$ cat src/rtl/dmem_pkg.sv
// Shared types and constants for the data-memory arbiter slice.
package dmem_pkg;

  typedef enum logic {
    IDLE = 1'b0,
    RESP = 1'b1
  } state_e;

  localparam int unsigned MEM_WORDS_DEF  = 1024;
  localparam int unsigned WORD_IDX_W_DEF = $clog2(MEM_WORDS_DEF);

  localparam logic PORT_CPU = 1'b0;
  localparam logic PORT_DBG = 1'b1;

endpackage

$ cat src/rtl/dmem_arbiter_rr_arb2.sv
// Two-way round-robin pick: on a tie the port that did not win last time is chosen.
module rr_arb2
  import dmem_pkg::*;
(
  input  logic [1:0] req,
  input  logic       last,
  output logic       valid_c,
  output logic       pick_c
);

  always_comb begin
    valid_c = |req;
    pick_c  = PORT_CPU;
    if (req == 2'b11) begin
      pick_c = ~last;
    end else if (req[1]) begin
      pick_c = PORT_DBG;
    end
  end

endmodule

$ cat src/rtl/dmem_arbiter.sv
// Shares the single-port data memory between the CPU (port 0) and the debug/DMA
// loader (port 1); one access outstanding, bad addresses rejected before the memory.
module dmem_arbiter
  import dmem_pkg::*;
#(
  parameter int unsigned ADDR_W    = 32,
  parameter int unsigned DATA_W    = 32,
  parameter int unsigned MEM_WORDS = MEM_WORDS_DEF
) (
  input  logic              Clock,
  input  logic              Reset,
  input  logic              p0_req,
  input  logic              p0_we,
  input  logic [ADDR_W-1:0] p0_addr,
  input  logic [DATA_W-1:0] p0_wdata,
  output logic              p0_gnt,
  output logic              p0_err,
  output logic              p0_rvalid,
  output logic [DATA_W-1:0] p0_rdata,
  input  logic              p1_req,
  input  logic              p1_we,
  input  logic [ADDR_W-1:0] p1_addr,
  input  logic [DATA_W-1:0] p1_wdata,
  output logic              p1_gnt,
  output logic              p1_err,
  output logic              p1_rvalid,
  output logic [DATA_W-1:0] p1_rdata,
  output logic [31:0]       mem_addr,
  output logic [DATA_W-1:0] mem_wdata,
  output logic              mem_we,
  output logic              mem_re,
  input  logic [DATA_W-1:0] mem_rdata,
  output logic              busy_o
);

  localparam int unsigned IDX_W  = (MEM_WORDS > 1) ? $clog2(MEM_WORDS) : 1;
  localparam int unsigned WORD_W = ADDR_W - 2;

  state_e state, state_nxt;
  logic   last, last_nxt;
  logic   owner, owner_nxt;

  logic              arb_valid;
  logic              arb_pick;
  logic              win_we;
  logic [ADDR_W-1:0] win_addr;
  logic [DATA_W-1:0] win_wdata;
  logic [WORD_W-1:0] win_word;
  logic              addr_bad;

  logic [1:0] gnt_c;
  logic [1:0] err_c;
  logic [1:0] rvalid_c;

  rr_arb2 u_arb (
    .req     ({p1_req, p0_req}),
    .last    (last),
    .valid_c (arb_valid),
    .pick_c  (arb_pick)
  );

  // Winner's request fields and the address check applied to them.
  always_comb begin
    win_we    = arb_pick ? p1_we    : p0_we;
    win_addr  = arb_pick ? p1_addr  : p0_addr;
    win_wdata = arb_pick ? p1_wdata : p0_wdata;
    win_word  = win_addr[ADDR_W-1:2];
    addr_bad  = (win_addr[1:0] != 2'b00) || (win_word >= WORD_W'(MEM_WORDS));
  end

  always_ff @(posedge Clock) begin
    if (!Reset) begin
      state <= IDLE;
      last  <= PORT_DBG;
      owner <= PORT_CPU;
    end else begin
      state <= state_nxt;
      last  <= last_nxt;
      owner <= owner_nxt;
    end
  end

  // Next state and the combinational grant/memory controls; everything is
  // forced quiet while Reset is low so a pending read never reports back.
  always_comb begin
    state_nxt = state;
    last_nxt  = last;
    owner_nxt = owner;
    gnt_c     = 2'b00;
    err_c     = 2'b00;
    rvalid_c  = 2'b00;
    mem_we    = 1'b0;
    mem_re    = 1'b0;
    mem_addr  = 32'd0;
    mem_wdata = '0;
    if (Reset) begin
      case (state)
        IDLE: begin
          if (arb_valid) begin
            gnt_c[arb_pick] = 1'b1;
            last_nxt        = arb_pick;
            if (addr_bad) begin
              err_c[arb_pick] = 1'b1;
            end else if (win_we) begin
              mem_we    = 1'b1;
              mem_addr  = 32'(win_word[IDX_W-1:0]);
              mem_wdata = win_wdata;
            end else begin
              mem_re    = 1'b1;
              mem_addr  = 32'(win_word[IDX_W-1:0]);
              owner_nxt = arb_pick;
              state_nxt = RESP;
            end
          end
        end
        RESP: begin
          rvalid_c[owner] = 1'b1;
          state_nxt       = IDLE;
        end
        default: state_nxt = IDLE;
      endcase
    end
  end

  always_comb begin
    p0_gnt    = gnt_c[0];
    p1_gnt    = gnt_c[1];
    p0_err    = err_c[0];
    p1_err    = err_c[1];
    p0_rvalid = rvalid_c[0];
    p1_rvalid = rvalid_c[1];
    p0_rdata  = rvalid_c[0] ? mem_rdata : '0;
    p1_rdata  = rvalid_c[1] ? mem_rdata : '0;
  end

  assign busy_o = (state == RESP);

endmodule
$ cat config.mk
export PLATFORM = asap7
export DESIGN_NAME = dmem_arbiter
export DESIGN_NICKNAME = d
export VERILOG_FILES = /design/src/rtl/dmem_pkg.sv /design/src/rtl/dmem_arbiter_rr_arb2.sv /design/src/rtl/dmem_arbiter.sv
export SDC_FILE = /design/constraint.sdc
export NUM_CORES = 1
export LEC_CHECK = 0
export BUFFER_PORTS_ARGS = -buffer_cell BUFx3_ASAP7_75t_R
export CORE_MARGIN = 2
export CORE_UTILIZATION = 36
export CORNER = TC
export DETAILED_ROUTE_END_ITERATION = 10
export PLACE_DENSITY = 0.95
export SYNTH_ARGS = -nofsm -noshare
export SYNTH_HDL_FRONTEND = slang
export SYNTH_HIERARCHICAL = 1
export SYNTH_MINIMUM_KEEP_SIZE = 0
export SYNTH_SLANG_ARGS = --single-unit
$ cat constraint.sdc
# times in ps, capacitances in fF
create_clock -name Clock -period 636 [get_ports Clock]
set_input_delay 127.2 -clock Clock [delete_from_list [all_inputs] [get_ports Clock]]
set_output_delay 127.2 -clock Clock [all_outputs]
set_load 2 [all_outputs]
==> key figures, run 1 <==
Setup path
  • CP Max Fanout: 20
  • Reg-to-reg slack, setup: ~340 ps
  • CP arrival: 430 ps
  • CP cell instances: BUFx3 -> INVx2 -> AOI21x1 -> BUFx3 -> OR4x1 -> AO222x2 -> NOR3x2 -> BUFx6f -> AND2x2 -> BUFx3
  • RR Startpoint: last
  • Slowest stage delay, CP: around 58 ps
  • CP dominant cell by count: BUFx3
  • R2R Path End: busy_o
  • Worst-case reg-to-reg path depth: 7
  • Slowest stage cell on the critical path: AO222x2
  • Worst Path Required: ~510 ps
  • Element type at the critical path end: primary output
  • Setup CP Type: in -> out
  • Setup crit start kind: primary input

Clocking
  • Post-CTS setup buffers: 0
  • CTS Hold Bufs: 0
  • Number of CTS-inserted buffers: 3
  • Clock Latency Late Sink: about 34 ps
  • Reg clk slew, reported paths: 10 ps
  • Cell chosen for the clock root: BUFx2
  • Clock tree buffer depth: 2
  • TritonCTS clock tree: done
  • Clock Sink Count: 3
  • Post-CTS sizing: 0
  • # H-tree levels: 1

Synthesis
  • Gate Count Post-Synth: between 200 and 300
  • Seq cells post-synth: 3
  • Synth area leaders: AND2x2 (41%), AND2x4 (15%), AO21x1 (14%), BUFx2 (10%), OR4x1 (4.5%)
  • Mean Syn Cell Area: 0.0960 um2
  • Unique cell type count in the Yosys netlist: 19
  • Post-synthesis cell area: 27.4 um2
  • Top-area cell type share of the netlist area: between 40 and 50%
  • Sequential-to-total area share from yosys stat: under 10%
  • Yosys warns: 33
  • Area leader, netlist: AND2x2

Global routing
  • GRT Residual Overflow: 0
  • Vias in the first global route: between 3000 and 4000
  • First-pass GRT wire length: between 2 and 2.5 mm
  • Largest net degree at the start of global routing: 34
  • Total track usage: a little over a tenth

Detailed routing
  • Vias: 3552
  • DR pass1 iterations: 4
  • Initial drt markers: around 60
  • Wirelength per Cell: ~2.5 um
  • Final antenna-violating net count: 0
  • Vias/cell: 5.78
  • Remaining DRCs: 0
  • Routed WL: approximately 1.5 mm

Floorplan
  • Die height: roughly 13 um
  • Row count: 31
  • Die area: between 150 and 200 um2
  • DIE WIDTH: 12.7 um
  • Starting density of the core: 37.8%
  • Core Area: between 70 and 80 um2
  • Boundary Pins: about 300

Finish
  • Final #Nets: 720
  • Layout area overhead: 89.1%
  • Most frequent cells in the layout: BUFx3 (284), AND2x2 (128), AO21x1 (45), AND2x4 (29), TIELOx1 (22)
  • Diode count: 0
  • Design area: about 52 um2
  • Most common cell after layout, fill and taps aside: BUFx3
  • Share of cells above drive strength 1: between 80% and 90%

Hold path
  • Worst Hold End: last
  • Hold Path Cell Cnt: 3
  • Hold Crit Start: last
  • Tightest Hold Check Type: reg -> reg

Placed design
  • Cell Area, Placed: ~51 um2
  • Detailed Place HPWL: roughly 1.4 mm
  • I/O Buffers: 280
  • Post-place setup slack: 78.2 ps
  • Routability cong.: ~0.63

Timing
  • Final Max Slew Viols: 0
  • Clock Skews: 1.26 ps
  • Worst slew pin tran: a little over 200 ps
  • RSZ-0062 raised after global routing: no
  • Final worst setup slack: between 70 and 80 ps
  • Endpoints failing hold: 0
  • Fmax achieved: between 1500 and 2000 MHz
  • Finish-stage setup viols: 0
  • Fin crit period: ~560 ps
  • Relative max-transition margin: 36.8%
  • Setup_tns: 0 ps
  • Final worst path period share: between 80 and 90%

Power and ir drop
  • Maximum VDD drop: ~0.00045 V
  • LEAKAGE: about 70 nW
  • PwrDens: around 1200 mW/mm2

Outcome
  • Outcome: finished clean

Flow run
  • Max-cap violations: 0
-- state kept, by name, summed over array words and instances (netlist names) --
signal / flops
busy_o: 1
owner: 1
last: 1
-- layout make-up --
| class | instances | area (um2) |
|---|---|---|
| Inverter | 8 | 0.365 |
| Clock buffer | 4 | 0.292 |
| Sequential cell | 3 | 0.875 |
| Tie cell | 22 | 0.962 |
| Timing Repair Buffer | 285 | 25.0 |
| Fill cell | 386 | 20.6 |
| Tap cell | 62 | 1.81 |
| Multi-Input combinational cell | 231 | 22.5 |
-- synth_stat cells --
cell,number
AND2x4,29
BUFx12f,3
INVx2,1
DFFHQNx1,3
OR3x1,4
NAND2x1,1
OR2x2,2
AO222x2,1
AO21x1,45
BUFx2,39
NOR2x1,2
AND3x1,3
INVx1,7
NOR3x2,1
TIELOx1,1
OA211x2,2
AND2x2,128
OR4x1,12
AOI21x1,1
-- report_power, final --
part	leakage, nW	switching (mW)	total, mW	internal, mW
clock	0.273	0.00287	0.00913	0.00626
sequential	0.663	0.0000803	0.00590	0.00582
combinational	70.2	0.0170	0.0476	0.0306
total	71.2	0.0199	0.0626	0.0427
-- kinds of logic (layout without fill, tap and decap cells) --
| kind of cell | count (synthesis) | in the layout | share of synthesized area (%) |
|---|---|---|---|
| flip-flops | 3 | 3 | 3.20 |
| AO/OA/AOI/OAI | 49 | 49 | 16.3 |
| buffers and inverters | 50 | 297 | 14.6 |
| AND/OR/NAND/NOR | 182 | 182 | 65.7 |
| other | 1 | 22 | 0.160 |
-- worst max-delay path by stage --
stage | start | end | slack (ps) | depth (start not counted)
detailed placement | p1_req | mem_wdata[31] | 78 | 10
floorplan | p1_req | mem_wdata[22] | 150 | 9
global placement | p1_req | mem_wdata[31] | 84 | 10
global route | p1_req | mem_wdata[31] | 62 | 10
finish | p1_req | mem_wdata[31] | 79 | 10
CTS | p1_req | mem_wdata[31] | 78 | 10
-- per-stage QoR --
step           cells  hold slack, ps  power (mW)  util, %
2_1_floorplan    306            80.8      0.0294        -
3_3_place_gp     611            83.1      0.0528     71.1
3_5_place_dp     611            84.5      0.0535     71.1
4_1_cts          615            85.1      0.0628     71.6
5_1_grt          615            88.0      0.0654     71.6
6_report         615            84.3      0.0626     71.6
-- worst max-delay path, delay by kind of cell --
kind	cells	cell delay, ps
compound gates	2	69
buf+inv	5	118
simple gates	3	109
-- metal layers --
| metal | share of wire (%) | up-vias | global-route usage, % | wire [um] |
|---|---|---|---|---|
| M1 | - | 1402 | - | - |
| M2 | 26 | 1572 | 15.4 | 389 |
| M3 | 37 | 396 | 18.5 | 564 |
| M4 | 22 | 178 | 11.8 | 342 |
| M5 | 15 | 2 | 9.05 | 228 |
| M6 | 0 | 2 | 0 | 0 |
| M7 | 0 | - | 0 | 0 |
No activity file was read; power rests on OpenSTA's default activity.
==> run 2: changes to the inputs <==
- REMOVE_ABC_BUFFERS: not set -> 1
==> run 2 against run 1 <==
Flip-flop and latch count unchanged. Clock skew is 0.051 ps higher. Utilization shrank 0.12 points. Worst setup slack worse by 14 ps. Largest cell class unchanged.
==> key figures, run 2 (synthesis results as in run 1) <==
Detailed routing
  • Routed WL: 1.51 mm (-0.72%)
  • Remaining DRCs: 0 (unchanged)
  • DR pass1 iterations: 3 (-1)
  • Initial drt markers: 91 (+49%)
  • Wirelength per Cell: 2.47 um (-0.56%)
  • Final antenna-violating net count: 0 (unchanged)
  • Vias: 3519 (-0.93%)
  • Vias/cell: 5.73 (-0.77%)

Setup path
  • Setup crit start kind: primary input
  • CP arrival: 443 ps (+14 ps)
  • Element type at the critical path end: primary output
  • CP Max Fanout: 48 (+140%)
  • Setup CP Type: in -> out
  • Worst Path Required: 509 ps (about the same)

Clocking
  • Number of CTS-inserted buffers: 3 (unchanged)
  • CTS Hold Bufs: 0 (unchanged)
  • # H-tree levels: 1 (unchanged)
  • TritonCTS clock tree: done
  • Post-CTS setup buffers: 0 (unchanged)
  • Clock Sink Count: 3 (unchanged)
  • Post-CTS sizing: 0 (unchanged)
  • Cell chosen for the clock root: BUFx2
  • Clock Latency Late Sink: 34 ps (about the same)
  • Reg clk slew, reported paths: 10 ps (about the same)
  • Clock tree buffer depth: 2 (unchanged)

Timing
  • Hold Worst Slack: 85.6 ps (+1.30 ps)
  • Finish-stage setup viols: 0 (unchanged)
  • Worst slew pin tran: 201 ps (-1.33 ps)
  • Fmax achieved: 1750 MHz (-2.4%)
  • Endpoints failing hold: 0 (unchanged)
  • RSZ-0062 raised after global routing: no
  • Final Max Slew Viols: 0 (unchanged)
  • Fin crit period: 571 ps (+13.8 ps)
  • Clock Skews: 1.31 ps (+0.0506 ps)
  • Final worst path period share: 89.7% (+2.2 points)
  • Setup_tns: 0 ps (unchanged)
  • Relative max-transition margin: 37.2% (+0.42 points)

Placed design
  • Routability cong.: 0.629 (-0.95%)
  • I/O Buffers: 280 (unchanged)
  • Detailed Place HPWL: 1.41 mm (-1.7%)

Finish
  • Most frequent cells in the layout: BUFx3 (283), AND2x2 (128), AO21x1 (45), AND2x4 (29), TIELOx1 (22)
  • Fillers: 364 (-5.7%)
  • Diode count: 0 (unchanged)
  • Share of cells above drive strength 1: 81.9% (about the same)
  • Final #Nets: 719 (-0.14%)
  • Layout area overhead: 88.8%
  • Most common cell after layout, fill and taps aside: BUFx3

Power and ir drop
  • Switching pwr: 0.0197 mW (-1.0%)
  • Flop pwr share: 9.5% (about the same)
  • PwrDens: 1200 mW/mm2 (-0.61%)
  • Sw frac: 31.7% (-0.081 points)
  • LEAKAGE: 71.1 nW (about the same)
  • Internal power: 0.0424 mW (-0.66%)
  • Maximum VDD drop: 0.000338 V (-25%)
  • Clock Power Share: 14.7% (about the same)
  • Final Power: 0.0622 mW (-0.78%)
  • Logic gate share of total power: 75.8% (-0.2 points)

Floorplan
  • DIE WIDTH: 12.7 um (unchanged)
  • Core Area: 72.3 um2 (unchanged)
  • Starting density of the core: 37.8% (unchanged)
  • Die area: 162 um2 (unchanged)
  • Row count: 31 (unchanged)
  • Boundary Pins: 303 (unchanged)
  • Die height: 12.7 um (unchanged)

Global routing
  • Total track usage: 10.8% (-0.051 points)
  • Largest net degree at the start of global routing: 49 (+44%)
  • First-pass GRT wire length: 2.19 mm (+0.64%)
  • GRT Residual Overflow: 0 (unchanged)
  • Vias in the first global route: 3637 (-2.0%)

Flow run
  • Max-cap violations: 0 (unchanged)

Outcome
  • Outcome: finished clean

Hold path
  • Tightest Hold Check Type: reg -> reg
## run 2: cell types whose count changed in the layout (fill, tap and decap cells not counted)
cell   before  now
BUFx3     284  283
## run 2: path summary, 6_finish.rpt
| path | start | to | slack, ps | cells after the start |
|---|---|---|---|---|
| hold / removal | last | last | 86 | 3 |
| hold reg to reg | last | last | 86 | 3 |
| setup reg to reg | last | busy_o | 318 | 7 |
| setup / recovery | p1_req | mem_wdata[31] | 65 | 10 |
## run 2: worst max-delay path, stage by stage
cell,delay (ps)
BUFx3,16
INVx2,8
AOI21x1,10
BUFx3,42
OR4x1,49
AO222x2,59
NOR3x2,42
BUFx3,42
AND2x2,24
BUFx3,18
## run 2: stage by stage
stage	util [%]	cell area, um2	worst slack, ps	instances
finish	71.4	51.7	65.4	614
global route	71.4	51.7	51.9	614
CTS	71.4	51.7	60.9	614
detailed placement	71.0	51.4	61.5	610
global placement	71.0	51.4	64.3	610
floorplan	-	24.7	-129	264
## run 2: metal layers
layer	vias to the layer above	global-route usage, %	routed length, um
M6	2	0	0
M5	2	6.99	173
M2	1588	17.7	444
M4	128	14.3	411
M7	-	0	0
M3	399	15.9	484
M1	1400	-	-
## run 2: final cells by class
| type | instances | area, um2 | share of cell area (%) |
|---|---|---|---|
| Tap cell | 62 | 1.81 | 3.50 |
| Inverter | 8 | 0.365 | 0.706 |
| Timing Repair Buffer | 284 | 24.9 | 48.2 |
| Sequential cell | 3 | 0.875 | 1.69 |
| Multi-Input combinational cell | 231 | 22.5 | 43.5 |
| Clock buffer | 4 | 0.292 | 0.564 |
| Tie cell | 22 | 0.962 | 1.86 |
## run 2: power groups by stage
| stage | registers, mW | logic [mW] | clock network, mW |
|---|---|---|---|
| CTS | 0.00591 | 0.0470 | 0.00925 |
| global route | 0.00591 | 0.0493 | 0.00954 |
| detailed placement | 0.00603 | 0.0469 | 0 |
| global placement | 0.00602 | 0.0463 | 0 |
| floorplan | 0.00601 | 0.0201 | 0 |
| finish | 0.00591 | 0.0471 | 0.00916 |
==> run 3: changes to the inputs <==
- CORE_MARGIN: 2 -> 1.2
==> run 3 against run 2 <==
Global-route usage up 0.94 points. Hold slack worse by 0.89 ps. Flip-flop and latch count unchanged. Utilization up 0.12 points. First-iteration DRC count down 54%. Final cell count up 0.16%. Die area down 24%.
==> key figures, run 3 (synthesis results as in run 1) <==
Timing
  • Final Max Slew Viols: 0 (unchanged)
  • Endpoints failing hold: 0 (unchanged)
  • RSZ-0062 raised after global routing: no
  • Relative max-transition margin: 38.7% (+1.5 points)
  • Final worst path period share: 87.4% (-2.3 points)
  • Fin crit period: 556 ps (-14.9 ps)
  • Final worst setup slack: 80.3 ps (+14.9 ps)
  • Setup_tns: 0 ps (unchanged)
  • Worst slew pin tran: 196 ps (-4.74 ps)
  • Clock Skews: 0.787 ps (-0.524 ps)
  • Finish-stage setup viols: 0 (unchanged)
  • Hold Worst Slack: 84.7 ps (-0.890 ps)
  • Fmax achieved: 1800 MHz (+2.7%)

Floorplan
  • Starting density of the core: 37.8% (unchanged)
  • Boundary Pins: 303 (unchanged)
  • Row count: 31 (unchanged)
  • Die area: 124 um2 (-24%)
  • DIE WIDTH: 11.1 um (-13%)
  • Die height: 11.1 um (-13%)
  • Core Area: 72.3 um2 (unchanged)

Detailed routing
  • Remaining DRCs: 0 (unchanged)
  • DR pass1 iterations: 3 (unchanged)
  • Wirelength per Cell: 2.02 um (-18%)
  • Final antenna-violating net count: 0 (unchanged)
  • Vias: 3490 (-0.82%)
  • Vias/cell: 5.67 (-0.99%)
  • Initial drt markers: 42 (-54%)
  • Routed WL: 1.25 mm (-18%)

Setup path
  • Element type at the critical path end: primary output
  • Worst-case reg-to-reg path depth: 7 (unchanged)
  • Setup crit start kind: primary input
  • Reg-to-reg slack, setup: 327 ps (+8 ps)
  • CP dominant cell by count: BUFx3
  • CP arrival: 428 ps (-15 ps)
  • Buf+Inv Stages, Crit Path: 7 (+2)
  • Worst Path Required: 509 ps (about the same)
  • Worst setup path startpoint: p1_req
  • Slowest stage delay, CP: 48 ps (-10 ps)
  • Setup CP Type: in -> out
  • CP Max Fanout: 45 (-6.3%)
  • RR Startpoint: last
  • R2R Path End: busy_o
  • CP cell instances: BUFx3 -> INVx2 -> AOI21x1 -> INVx1 -> BUFx3 -> AO21x1 -> INVx1 -> NOR3x2 -> BUFx3 -> AND2x4 -> BUFx3
  • CP top delay family: buffers and inverters
  • Slowest stage cell on the critical path: BUFx3

Power and ir drop
  • Clock Power Share: 14.5% (-0.2 points)
  • Internal power: 0.0425 mW (+0.34%)
  • Sw frac: 31.6% (-0.14 points)
  • Logic gate share of total power: 76.0% (+0.2 points)
  • Maximum VDD drop: 0.000331 V (-2.3%)
  • LEAKAGE: 71.2 nW (+0.16%)
  • Switching pwr: 0.0196 mW (-0.29%)
  • PwrDens: 1200 mW/mm2 (about the same)
  • Flop pwr share: 9.5% (about the same)

Clocking
  • Clock tree buffer depth: 2 (unchanged)
  • CTS Hold Bufs: 0 (unchanged)
  • Clock Latency Late Sink: 34 ps (about the same)
  • Cell chosen for the clock root: BUFx2
  • Post-CTS setup buffers: 0 (unchanged)
  • TritonCTS clock tree: done
  • Clock Sink Count: 3 (unchanged)
  • # H-tree levels: 1 (unchanged)
  • Reg clk slew, reported paths: 9 ps (about the same)
  • Number of CTS-inserted buffers: 3 (unchanged)
  • Post-CTS sizing: 0 (unchanged)

Global routing
  • GRT Residual Overflow: 0 (unchanged)
  • Vias in the first global route: 3636 (-0.027%)
  • Total track usage: 11.7% (+0.94 points)
  • Largest net degree at the start of global routing: 46 (-6.1%)
  • First-pass GRT wire length: 1.86 mm (-15%)

Finish
  • Share of cells above drive strength 1: 81.9% (about the same)
  • Design area: 51.7 um2 (+0.17%)
  • Fillers: 396 (+8.8%)
  • Most common cell after layout, fill and taps aside: BUFx3
  • Layout area overhead: 89.1%
  • Non-filler cells, final: 615 (+0.16%)
  • Most frequent cells in the layout: BUFx3 (284), AND2x2 (128), AO21x1 (45), AND2x4 (29), TIELOx1 (22)
  • Diode count: 0 (unchanged)
  • Final #Nets: 720 (+0.14%)

Hold path
  • Worst Hold End: last
  • Tightest Hold Check Type: reg -> reg
  • Hold Crit Start: last
  • Hold Path Cell Cnt: 3 (unchanged)

Placed design
  • Placed Cells: 611 (+0.16%)
  • Post-place setup slack: 74.9 ps (+13.4 ps)
  • Routability cong.: 0.608 (-3.3%)
  • Cell Area, Placed: 51.5 um2 (+0.17%)
  • Detailed Place HPWL: 1.15 mm (-19%)
  • I/O Buffers: 280 (unchanged)

Outcome
  • Outcome: finished clean

Flow run
  • Max-cap violations: 0 (unchanged)
run 3: changes by cell type in the layout (fill, tap and decap cells not counted), sizes merged:
| cell | change |
|---|---|
| BUF | +1 |
run 3: worst max path at each step:
stage / end / depth (start not counted)
after floorplan: mem_wdata[0] / 7
after global placement: mem_wdata[10] / 11
after detailed placement: mem_wdata[25] / 11
after CTS: mem_wdata[21] / 11
after global routing: mem_wdata[21] / 11
final: mem_wdata[4] / 11
run 3: per-stage QoR:
step / power [mW] / utilization [%]
floorplan: 0.0261 / -
global placement: 0.0525 / 71.1
detailed placement: 0.0530 / 71.1
CTS: 0.0621 / 71.6
global route: 0.0647 / 71.6
finish: 0.0622 / 71.6
run 3: final cells by class:
class | count | area, um2 | share of cell area, %
Tap cell | 62 | 1.81 | 3.49
Multi-Input combinational cell | 231 | 22.5 | 43.4
Clock buffer | 4 | 0.292 | 0.564
Tie cell | 22 | 0.962 | 1.86
Timing Repair Buffer | 285 | 25.0 | 48.3
Inverter | 8 | 0.365 | 0.704
Sequential cell | 3 | 0.875 | 1.69
run 3: power by group through the flow:
| stage | Clock (mW) | Sequential [mW] | Combinational [mW] |
|---|---|---|---|
| 2_1_floorplan | 0 | 0.00601 | 0.0201 |
| 3_3_place_gp | 0 | 0.00602 | 0.0465 |
| 3_5_place_dp | 0 | 0.00603 | 0.0470 |
| 4_1_cts | 0.00908 | 0.00592 | 0.0471 |
| 5_1_grt | 0.00957 | 0.00592 | 0.0492 |
| 6_report | 0.00905 | 0.00591 | 0.0473 |
run 3: worst register-to-register path, stage delays in order, from the launching register on:
cell      delay [ps]
DFFHQNx1          52
INVx1             15
AOI21x1           17
BUFx3             39
OR3x1             43
AO222x2           57
NOR2x1            43
AND2x2            30
run 3: per-layer routing:
layer	global-route usage (%)	wire, um	part of all wire, %
M2	20.6	385	31
M5	7.27	133	11
M6	0	0	0
M3	19.8	462	37
M7	0	0	0
M4	10.9	265	21
